File: config.mk
export PLATFORM = ihp-sg13g2
export DESIGN_NAME = pdm_cic_decimator
export DESIGN_NICKNAME = d
export VERILOG_FILES = /design/src/rtl/cic_pkg.sv /design/src/rtl/cic_integrator_stage.sv /design/src/rtl/pdm_cic_decimator.sv
export SDC_FILE = /design/constraint.sdc
export NUM_CORES = 1
export LEC_CHECK = 0
export ABC_AREA = 1
export BUFFER_PORTS_ARGS = -buffer_cell sg13g2_buf_2
export CAP_MARGIN = 20
export CORE_ASPECT_RATIO = 1.75
export CORE_MARGIN = 20
export CORE_UTILIZATION = 45
export DETAILED_ROUTE_END_ITERATION = 7
export SLEW_MARGIN = 5
export SYNTH_ARGS = -nofsm -noshare
export SYNTH_HDL_FRONTEND = slang
export SYNTH_SLANG_ARGS = --single-unit
File: constraint.sdc
create_clock -name clk -period 4.6 [get_ports clk]
set_input_delay 1.15 -clock clk [delete_from_list [all_inputs] [get_ports clk]]
set_output_delay 1.15 -clock clk [all_outputs]
set_load 0.005 [all_outputs]
File: src/rtl/cic_pkg.sv
// Shared definitions for the third-order CIC PDM decimator.
//   R      : decimation ratio (power of two, >= 8)
//   CNT_W  : phase counter width, log2(R)
//   W_ACC  : signed accumulator width, wide enough that modular wrap is
//            cancelled exactly by the comb section
//   SHIFT  : arithmetic right shift that maps the R^3 gain onto 8 bits
//   acc_t  : signed accumulator type
//   sat8() : clamp an accumulator value to the signed 8-bit range
package cic_pkg;

   localparam int R     = 16;
   localparam int CNT_W = $clog2(R);
   localparam int W_ACC = 2 + 3 * CNT_W;
   localparam int SHIFT = 3 * CNT_W - 7;

   typedef logic signed [W_ACC-1:0] acc_t;

   function automatic logic signed [7:0] sat8(input acc_t v);
      if (v > acc_t'(127))
         return 8'sh7f;
      else if (v < acc_t'(-128))
         return 8'sh80;
      else
         return v[7:0];
   endfunction

endpackage

File: src/rtl/cic_integrator_stage.sv
// One CIC integrator: registered accumulator, W_ACC wide. The add is
// deliberately modular; overflow wraps and is undone by the combs.
// Ports:
//   clk     : system clock
//   reset_n : asynchronous active-low reset, clears the accumulator
//   din     : value added every clock
//   acc     : accumulator state
module cic_integrator_stage
   import cic_pkg::*;
(
   input  logic clk,
   input  logic reset_n,
   input  acc_t din,
   output acc_t acc
);

   always_ff @(posedge clk or negedge reset_n) begin
      if (!reset_n)
         acc <= '0;
      else
         acc <= acc + din;
   end

endmodule

File: src/rtl/pdm_cic_decimator.sv
// Third-order CIC decimator (M=1) turning a 1-bit PDM stream into signed
// 8-bit PCM at clk/R. Three integrators run every clock; the comb section
// is evaluated combinationally from the integrator output and only its
// delay registers are updated on the decimation edge (cnt == R-1).
// Ports:
//   clk        : system clock, one input bit per rising edge
//   reset_n    : asynchronous active-low reset
//   data       : PDM bit, 1 -> +1, 0 -> -1
//   dout       : signed PCM sample, held between strobes
//   dout_valid : one-cycle strobe marking a new dout
module pdm_cic_decimator
   import cic_pkg::*;
(
   input  logic              clk,
   input  logic              reset_n,
   input  logic              data,
   output logic signed [7:0] dout,
   output logic              dout_valid
);

   localparam logic [CNT_W-1:0] CNT_LAST = CNT_W'(R - 1);

   acc_t x;
   acc_t i1, i2, i3;
   acc_t d1, d2, d3;
   acc_t c1, c2, c3;
   logic [CNT_W-1:0] cnt;

   // '1 is -1 in two's complement at the accumulator width
   assign x = data ? acc_t'(1) : '1;

   cic_integrator_stage u_int1 (.clk(clk), .reset_n(reset_n), .din(x),  .acc(i1));
   cic_integrator_stage u_int2 (.clk(clk), .reset_n(reset_n), .din(i1), .acc(i2));
   cic_integrator_stage u_int3 (.clk(clk), .reset_n(reset_n), .din(i2), .acc(i3));

   assign c1 = i3 - d1;
   assign c2 = c1 - d2;
   assign c3 = c2 - d3;

   always_ff @(posedge clk or negedge reset_n) begin
      if (!reset_n) begin
         cnt        <= '0;
         d1         <= '0;
         d2         <= '0;
         d3         <= '0;
         dout       <= '0;
         dout_valid <= 1'b0;
      end else begin
         // R is a power of two, so the natural rollover gives the R-1 -> 0 wrap
         cnt        <= cnt + 1'b1;
         dout_valid <= 1'b0;
         if (cnt == CNT_LAST) begin
            d1         <= i3;
            d2         <= c1;
            d3         <= c2;
            dout       <= sat8(c3 >>> SHIFT);
            dout_valid <= 1'b1;
         end
      end
   end

endmodule
**Word level (Yosys, flattened, before mapping)**

Index checks and enable logic that the tools add are counted.
W data, S select, Z words.

- $add $sub $neg: 7
- Multipliers: 0
- Div/mod/pow operators: 0
- Magnitude comparators: 2
- Equality and inequality tests: 1
- Shifts and indexed selects: 0
- Mux-type cells: 4
- Bitwise operators: 0
- Reduce and logical (&&, ||, !) cells: 0

Operators with widths:

| cell | count |
|---|---|
| $add A14 B14 Y14 | 3 |
| $sub A14 B14 Y14 | 3 |
| $mux W8 | 2 |
| $mux W14 | 1 |
| $gt A9 B8 Y1 const B | 1 |
| $lt A9 B8 Y1 const B | 1 |
| $add A4 B1 Y4 const B | 1 |
| $eq A4 B4 Y1 const B | 1 |
| $mux W1 | 1 |

- Flip-flop bits (word level): 97
- Latch bits: 0
- RAM bits: 0
- Bits in read-only memories: 0
- Logic and storage cells: 23
- Memories: 0

**Depth between registers and ports, before layout**

Gate-level depths: netlist (run 1).

- Depth in word-level cells: 6
- Gate-level depth with buffers: 36
- Gate-level depth less buffers: 35

**By module**

Synthesis (run 1) repeated with hierarchy kept, for this count alone.

- Cell total of the unflattened synthesis: 854
- Area total of the unflattened synthesis: 11434.2 µm²

By module, submodules not included:

| module | instances | cells each | area each (µm²) | seq. area each (µm²) |
|---|---|---|---|---|
| pdm_cic_decimator | 1 | 503 | 6671.4 | 2694.4 |
| cic_integrator_stage | 3 | 117 | 1587.6 | 685.8 |

**Worst setup path before layout (run 1)**

OpenSTA, ideal clock, no wires.

- Path type: input port to flip-flop
- Start: in data
- End: reg u_int1.acc[13]
- Library setup time: 0.123 ns
- Data arrival time: 2.832 ns
- Path slack: 1.644 ns
- Stages: 20
- Path buffers: 1
- Cell sequence: buf_1 -> inv_1 -> nor2_1 -> nor2_1 -> nor2_1 -> a21oi_1 -> nand2_1 -> o21ai_1 -> o21ai_1 -> a21oi_1 -> nand2_1 -> nand2_1 -> inv_1 -> a21oi_1 -> nand2_1 -> o21ai_1 -> o21ai_1 -> nand2_1 -> o21ai_1 -> xor2_1

- Word-level cells in the longest chain between the ends: 2

RTL lines:

| item | line | source |
|---|---|---|
| start, declared | pdm_cic_decimator.sv:16 | `input logic data,` |
| $mux W14 | pdm_cic_decimator.sv:30 | `assign x = data ? acc_t'(1) : '1;` |
| $add A14 B14 Y14 | cic_integrator_stage.sv:21 | `acc <= acc + din;` |
| end signal, assigned | cic_integrator_stage.sv:21 |  |
| end, declared | cic_integrator_stage.sv:14 | `output acc_t acc` |

No other way between the ends.
A chain may end at the register's enable or synchronous reset.

**Worst setup path after layout (run 1)**

Ends and elaborated chain as after synthesis.

==> results of run 1 <==
-- metrics by stage --
| step | cells | setup slack, ns | util (%) | hold WS (ns) | instance area, sq um |
|---|---|---|---|---|---|
| after detailed placement | 820 | 1.315 | 47.02 | 0.2630 | 11030 |
| after CTS | 852 | 1.628 | 50.56 | 0.2737 | 11860 |
| after global routing | 852 | 1.216 | 50.56 | 0.2878 | 11860 |
| final | 852 | 1.618 | 50.56 | 0.2678 | 11860 |
| after floorplan | 795 | 1.644 | - | 0.2478 | 10880 |
| after global placement | 820 | 1.480 | 47.02 | 0.2570 | 11030 |
-- registers in the layout, indices dropped and copies added (netlist names) --
| register | flops |
|---|---|
| d1 | 14 |
| dout_valid | 1 |
| dout | 8 |
| d3 | 14 |
| u_int2.acc | 14 |
| u_int1.acc | 14 |
| u_int3.acc | 14 |
| cnt | 4 |
| d2 | 14 |
-- worst paths after layout --
| path | start | to | slack, ns | depth (start not counted) |
|---|---|---|---|---|
| max | data | u_int1.acc[13] | 1.62 | 21 |
| min | cnt[0] | cnt[0] | 0.27 | 1 |
| max reg2reg | u_int3.acc[1] | dout[1] | 1.66 | 27 |
| min reg2reg | cnt[0] | cnt[0] | 0.27 | 1 |
| max in group asynchronous | reset_n | u_int2.acc[13] | 2.55 | 5 |
| min in group asynchronous | reset_n | dout_valid | 1.10 | 1 |
-- Yosys cell counts --
| master | instances |
|---|---|
| buf_1 | 14 |
| inv_1 | 88 |
| nor3_1 | 1 |
| nor2b_1 | 14 |
| nor2b_2 | 1 |
| and2_1 | 2 |
| a21oi_2 | 1 |
| dfrbpq_1 | 97 |
| nand2b_1 | 27 |
| mux2_1 | 2 |
| inv_4 | 1 |
| nand2_1 | 215 |
| or2_1 | 1 |
| o21ai_1 | 42 |
| a21oi_1 | 41 |
| nand3_1 | 37 |
| xnor2_1 | 64 |
| nor2_1 | 74 |
| nor2_2 | 2 |
| a22oi_1 | 6 |
| buf_8 | 3 |
| xor2_1 | 32 |
| nand2_2 | 30 |
-- per-layer routing --
| layer | track usage [%] | wire length [um] | up-vias |
|---|---|---|---|
| Metal1 | - | - | 2634 |
| Metal2 | 14.96 | 8845 | 1940 |
| Metal3 | 7.486 | 5181 | 49 |
| Metal4 | 0 | 244 | 0 |
| Metal5 | 0 | 0 | - |
-- logic make-up (layout without fill, tap and decap cells) --
group           Yosys count  count (layout)  synth area share [%]
flops                    97              97                 43.68
xor+xnor                 96              96                 12.81
simple gates            404             404                 29.44
buf+inv                 106             163                 6.088
compound gates           90              90                 7.653
mux                       2               2                0.3336
-- final cells by class --
class	count	area, sq um	share of cell area, %
clock buffer	17	749.3	6.317
inverter	89	489.9	4.130
sequential	97	4752	40.06
multi-input combinational	592	5465	46.07
timing repair buffer	42	324.8	2.738
clock inverter	15	81.65	0.6883
==> results.json, run 1 <==
{
  "synth_area_leaders": "dfrbpq_1 (44%), nand2_1 (14%), xnor2_1 (8.5%)",
  "dieHeight_um": 245.7,
  "synth.avg_cell_area_sq_um": 13.68,
  "synth_seq_cells": 97,
  "crit_required_ns": 4.77,
  "postCtsSetupRepairBufs": 0,
  "port_buffers": 11,
  "die_x_um": 157.5,
  "numCtsBuffers": 17,
  "tns_ns": 0,
  "slowest_stage": "o21ai_1",
  "wirelength_um": 14270,
  "synth_cell_type_count": 23,
  "timing.final.crit_share_pct": 64.82,
  "synth_area_leader_cell": "dfrbpq_1",
  "grt_pass1_wl_um": 25370,
  "max_slew.worst_pin.slew_ns": 0.3369,
  "layout.nets": 842,
  "postCtsHoldBufs": 0,
  "taps": 0,
  "worst_setup_path_end_kind": "flip-flop",
  "clk_path_buf_depth": 2,
  "fp-row-count": 53,
  "antenna_found_initial": 0,
  "ys_warn_count": 1,
  "cts_tree": "done",
  "rsz0062_at_grt": "no",
  "netlist_instances": 795,
  "ant_nets": 0,
  "insertion_delay_ns": 0.30,
  "max_clock_freq_mhz": 335.4,
  "drv_cap": 0,
  "cp_max_fo": 8,
  "start_util_pct": 46.37,
  "critPathArrivalTime_ns": 3.15,
  "synth.net_count": 798,
  "synth_top_area_share_pct": 43.68,
  "fillerInstances": 1340,
  "clkTransAtPathRegs_ns": 0.03,
  "yosysSeqAreaShare_pct": 43.68,
  "numClockSinks": 97,
  "cp-start-kind": "input port",
  "drt_iter0_markers": 160,
  "dpl.hpwl_um": 11160,
  "dr.pass1.iters": 4,
  "die_area_sq_um": 38700,
  "place.gp.congestion": 0.4562,
  "grt_max_degree": 17,
  "slew_headroom_pct": 86.56,
  "htreeDepth": 4,
  "most-common-layout-cells": "nand2_1 (215), inv_1 (103), dfrbpq_1 (97)",
  "wire_per_inst_um": 16.75,
  "netlist_area_sq_um": 10880,
  "core_sq_um": 23460,
  "cp_slowest_stage_delay_ns": 0.23,
  "min_period_ns": 2.982,
  "crit_buf_inv": 4,
  "grt-ovfl-total": 0,
  "setup_viol": 0,
  "grt_util_all_layers_pct": 5.435,
  "vias_per_cell": 5.426,
  "slew_viol_final": 0,
  "violations": "fanout limit",
  "final_layout_size_suffix_gt1_share_pct": 7.394,
  "finalHoldViolCount": 0,
  "worstSetupPathType": "in2reg",
  "synthToLayoutAreaGrowth_pct": 9.039,
  "crit_chain": "buf_2, buf_1, inv_1, nor2_1, nor2_1, nor2_1, a21oi_1, nand2_1, o21ai_1, o21ai_1, a21oi_1, nand2_1, nand2_1, inv_1, a21oi_1, nand2_1, o21ai_1, o21ai_1, nand2_1, o21ai_1, xor2_1",
  "layout_commonest_cell": "nand2_1",
  "first_global_vias": 4560,
  "cts_root_buf": "buf_8",
  "hold_class": "reg2reg",
  "antenna_cells": 0,
  "drv_fanout": 1,
  "num_vias": 4623,
  "critPathTopFamily": "compound AO/OA/AOI/OAI gates",
  "cts.repair.resized": 0,
  "status": "finished, violations left",
  "pin_count": 12,
  "finClkSkew_ns": 0.01123,
  "drc": 0
}
Power of run 1 is left out: the tool's default activity adds up to more than one toggle a clock period on the data nets, which glitch-free logic cannot reach.
==> run 2, diff against run 1 <==
==> constraint.sdc (replaced) <==
create_clock -name clk -period 2.5 [get_ports clk]
set_input_delay 0.625 -clock clk [delete_from_list [all_inputs] [get_ports clk]]
set_output_delay 0.625 -clock clk [all_outputs]
set_load 0.005 [all_outputs]
==> results.json, run 2 (same netlist as run 1, synthesis figures left out) <==
{
  "status": "finished, violations left",
  "violations": "fanout limit, setup timing",
  "num_vias": 5135,
  "worst_setup_path_end_kind": "flip-flop",
  "slowest_stage": "dfrbpq_2",
  "most-common-layout-cells": "nand2_1 (169), buf_1 (144), inv_1 (98)",
  "synthToLayoutAreaGrowth_pct": 20.40,
  "ant_nets": 0,
  "insertion_delay_ns": 0.30,
  "port_buffers": 11,
  "setup_viol": 9,
  "clk_path_buf_depth": 2,
  "slew_headroom_pct": 90.56,
  "crit_required_ns": 2.68,
  "ff2ff_path_depth": 34,
  "hp-start": "cnt[0]",
  "dpl.hpwl_um": 11990,
  "slew_viol_final": 0,
  "drv_cap": 0,
  "die_area_sq_um": 38700,
  "fillerInstances": 1343,
  "cts_root_buf": "buf_8",
  "pin_count": 12,
  "timing.final.crit_share_pct": 108.0,
  "dieHeight_um": 245.7,
  "use_metal3_pct": 7.578,
  "worstSetupPathType": "reg2reg",
  "whs_path_depth": 1,
  "hold_class": "reg2reg",
  "clkTransAtPathRegs_ns": 0.03,
  "pre_cts_slack_ns": -0.1939,
  "crit_top_cell": "nand2_2",
  "rsz0062_at_grt": "yes",
  "rrSetupSlack_ns": -0.20,
  "grt_util_all_layers_pct": 5.963,
  "critPathArrivalTime_ns": 2.88,
  "start_util_pct": 46.37,
  "final_layout_size_suffix_gt1_share_pct": 14.90,
  "drv_fanout": 1,
  "vias_per_cell": 5.240,
  "grt_use_metal4_pct": 0.08008,
  "hold_path_end": "cnt[0]",
  "dr.pass1.iters": 4,
  "core_sq_um": 23460,
  "setup_ws_ns": -0.2005,
  "antenna_cells": 0,
  "wire_per_inst_um": 16.96,
  "numCtsBuffers": 17,
  "r2r-start": "u_int3.acc[1]",
  "max_slew.worst_pin.slew_ns": 0.2366,
  "antenna_found_initial": 0,
  "timing.rr.end": "dout[3]",
  "cp-start-kind": "flip-flop",
  "max_clock_freq_mhz": 370.3,
  "use_metal2_pct": 17.13,
  "cp_slowest_stage_delay_ns": 0.23,
  "fp-row-count": 53,
  "layout_commonest_cell": "nand2_1",
  "finClkSkew_ns": 0.01246,
  "grt.busiest_layer": "Metal2",
  "grt_max_degree": 17,
  "first_global_vias": 4896,
  "htreeDepth": 4,
  "min_period_ns": 2.700,
  "layout.nets": 970,
  "grt_pass1_wl_um": 27720,
  "taps": 0,
  "drt_iter0_markers": 233,
  "die_x_um": 157.5,
  "cts_tree": "done",
  "postCtsHoldBufs": 0,
  "drc": 0,
  "cp_max_fo": 7,
  "numClockSinks": 97,
  "finalHoldViolCount": 0,
  "place.gp.congestion": 0.4570,
  "wirelength_um": 16620,
  "grt-ovfl-total": 0
}
## run 2: cell count changes in the layout (fill, tap and decap cells not counted), moves of 12 or more
cell / previous run / this run
nand2_2: 30 / 76
nand2_1: 215 / 169
buf_2: 11 / 23
buf_1: 31 / 144
## run 2: routing by layer
metal   part of all wire, %  wire (um)
Metal2                   64      10630
Metal3                   33       5537
Metal4                  2.7        447
Metal5                0.054          9
## run 2: final cells by class
cell class	count	area (sq um)	share of cell area (%)
Sequential cell	97	4759	36.33
Inverter	89	502.6	3.837
Timing Repair Buffer	170	1315	10.04
Clock inverter	15	81.65	0.6234
Clock buffer	17	749.3	5.721
Multi-Input combinational cell	592	5690	43.44
## run 2: timing repair
item / in CTS / in global routing
resized for setup: 36 / 43
setup buffers: 31 / 35
endpoints found under the setup margin: 9 / 14
gates cloned: 0 / 0
pin swaps: 23 / 38
## run 2: through the flow
stage / TNS (ns) / utilization (%) / std cells / area [sq um] / hold slack (ns)
after global routing: -3.665 / 55.82 / 980 / 13100 / 0.2873
after detailed placement: -1.347 / 49.38 / 895 / 11590 / 0.2603
after global placement: -0.5492 / 49.38 / 895 / 11590 / 0.2569
after CTS: -0.4409 / 54.52 / 958 / 12790 / 0.2708
after floorplan: 0 / - / 795 / 10880 / 0.2478
final: -1.397 / 55.82 / 980 / 13100 / 0.2673
## run 2: worst max path at each step
stage                     slack (ns)     startpoint              to
final                          -0.20  u_int3.acc[1]         dout[3]
after global routing           -0.45  u_int3.acc[1]         dout[0]
after CTS                      -0.06  u_int3.acc[1]         dout[1]
after detailed placement       -0.19  u_int3.acc[1]         dout[2]
after global placement         -0.09  u_int3.acc[1]         dout[1]
after floorplan                 0.07           data  u_int1.acc[13]
## run 2: critical path, delay by kind of cell (launching register included)
family	cells	cell delay, ns
AND/OR/NAND/NOR	23	1.35
AO/OA/AOI/OAI	5	0.57
buffers and inverters	6	0.44
flip-flops	1	0.23
Power of run 2 is left out for the same reason.
==> run 3, diff against run 2 <==
--- a/config.mk
+++ b/config.mk
@@ -9,10 +9,8 @@
 export BUFFER_PORTS_ARGS = -buffer_cell sg13g2_buf_2
 export CAP_MARGIN = 20
 export CORE_ASPECT_RATIO = 1.75
-export CORE_MARGIN = 20
-export CORE_UTILIZATION = 45
+export CORE_UTILIZATION = 40
 export DETAILED_ROUTE_END_ITERATION = 7
-export SLEW_MARGIN = 5
 export SYNTH_ARGS = -nofsm -noshare
 export SYNTH_HDL_FRONTEND = slang
 export SYNTH_SLANG_ARGS = --single-unit
==> results.json, run 3 (same netlist as run 1, synthesis figures left out) <==
{
  "start_util_pct": 40.62,
  "num_vias": 4886,
  "synthToLayoutAreaGrowth_pct": 20.06,
  "wl_metal3_um": 5121,
  "antenna_found_initial": 0,
  "hold_path_end": "cnt[1]",
  "wire_per_inst_um": 15.72,
  "rrSetupSlack_ns": -0.11,
  "setup_viol": 9,
  "drv_fanout": 1,
  "post-route-util_pct": 48.76,
  "grt-ovfl-total": 0,
  "rsz0062_at_grt": "yes",
  "crit_buf_inv": 3,
  "taps": 0,
  "worst_setup_path_end_kind": "flip-flop",
  "worstSetupPathType": "reg2reg",
  "clk_path_buf_depth": 2,
  "grt_max_degree": 17,
  "slowest_stage": "dfrbpq_2",
  "violations": "fanout limit, setup timing",
  "slew_headroom_pct": 89.86,
  "max_slew.worst_pin.slew_ns": 0.2543,
  "timing.rr.end": "dout[5]",
  "dpl.hpwl_um": 11590,
  "ff2ff_path_depth": 30,
  "slew_viol_final": 0,
  "crit_top_cell": "nand2_2",
  "numClockSinks": 97,
  "insertion_delay_ns": 0.29,
  "min_period_ns": 2.611,
  "wirelength_metal2_um": 10220,
  "wl_metal4_um": 163,
  "postCtsHoldBufs": 0,
  "status": "finished, violations left",
  "drt_iter0_markers": 231,
  "die_x_um": 159.7,
  "first_global_vias": 4743,
  "critPathTopFamily": "simple AND/OR/NAND/NOR gates",
  "core_sq_um": 26790,
  "htreeDepth": 4,
  "dr.pass1.iters": 4,
  "seqCellArea_sq_um": 4761,
  "layout.nets": 976,
  "antenna_cells": 0,
  "whs_path_depth": 1,
  "multi_input_area_sq_um": 5623,
  "die_area_sq_um": 40420,
  "final_layout_size_suffix_gt1_share_pct": 11.97,
  "grt_pass1_wl_um": 26290,
  "numCtsBuffers": 17,
  "cp-start-kind": "flip-flop",
  "pin_count": 12,
  "fp-row-count": 57,
  "wirelength_um": 15500,
  "cp_max_fo": 7,
  "drv_cap": 0,
  "grt_util_all_layers_pct": 5.355,
  "fillerInstances": 1609,
  "timing.final.crit_share_pct": 104.4,
  "layout_commonest_cell": "nand2_1",
  "ant_nets": 0,
  "cts_root_buf": "buf_8",
  "port_buffers": 11,
  "place.gp.congestion": 0.4470,
  "hold_class": "reg2reg",
  "cp_slowest_stage_delay_ns": 0.23,
  "hp-start": "cnt[1]",
  "cts_tree": "done",
  "max_clock_freq_mhz": 383.0,
  "dieHeight_um": 253.2,
  "finClkSkew_ns": 0.005895,
  "critPathArrivalTime_ns": 2.79,
  "clkTransAtPathRegs_ns": 0.03,
  "setup_ws_ns": -0.1109,
  "vias_per_cell": 4.955,
  "r2r-start": "u_int3.acc[1]",
  "drc": 0,
  "finalHoldViolCount": 0,
  "crit_required_ns": 2.68,
  "tns_ns": -0.8151,
  "most-common-layout-cells": "nand2_1 (186), buf_1 (160), inv_1 (99)"
}
## run 3: what timing repair did
item,CTS,global route
resized for setup,20,34
setup endpoints to repair,8,12
setup buffers,25,15
pin swaps,20,36
## run 3: worst reg2reg max path, delay by kind of cell (launching register included)
family | cells | stage delay [ns]
xor+xnor | 1 | 0.14
simple gates | 24 | 1.62
compound gates | 2 | 0.18
flops | 1 | 0.23
buf+inv | 3 | 0.31
## run 3: routing by layer
metal,GRT usage [%],share of wire [%],vias up
Metal1,-,-,2915
Metal2,15.78,66,1936
Metal3,6.734,33,35
Metal4,0,1.1,0
Metal5,0,0,-
## run 3: how the worst max path moves through the flow
stage	from	endpoint	cells past startpoint
after floorplan	data	u_int1.acc[13]	20
after global placement	u_int3.acc[1]	dout[0]	27
after detailed placement	u_int3.acc[1]	dout[4]	28
after CTS	d1[1]	dout[5]	28
after global routing	d1[0]	dout[2]	35
final	u_int3.acc[1]	dout[5]	30
## run 3: layout make-up
type	instances	area share, %
Timing Repair Buffer	176	10.33
Clock buffer	17	5.737
Multi-Input combinational cell	592	43.05
Inverter	89	3.806
Sequential cell	97	36.45
Clock inverter	15	0.6251
## run 3: stage by stage
| step | hold slack (ns) | setup WS [ns] | cells | cell area, sq um |
|---|---|---|---|---|
| after floorplan | 0.2478 | 0.06945 | 795 | 10880 |
| after global placement | 0.2576 | -0.1293 | 915 | 11730 |
| after detailed placement | 0.2600 | -0.1576 | 915 | 11730 |
| after CTS | 0.2690 | -0.08157 | 971 | 12790 |
| after global routing | 0.2863 | -0.3809 | 986 | 13060 |
| final | 0.2643 | -0.1109 | 986 | 13060 |
Power of run 3 is left out for the same reason.
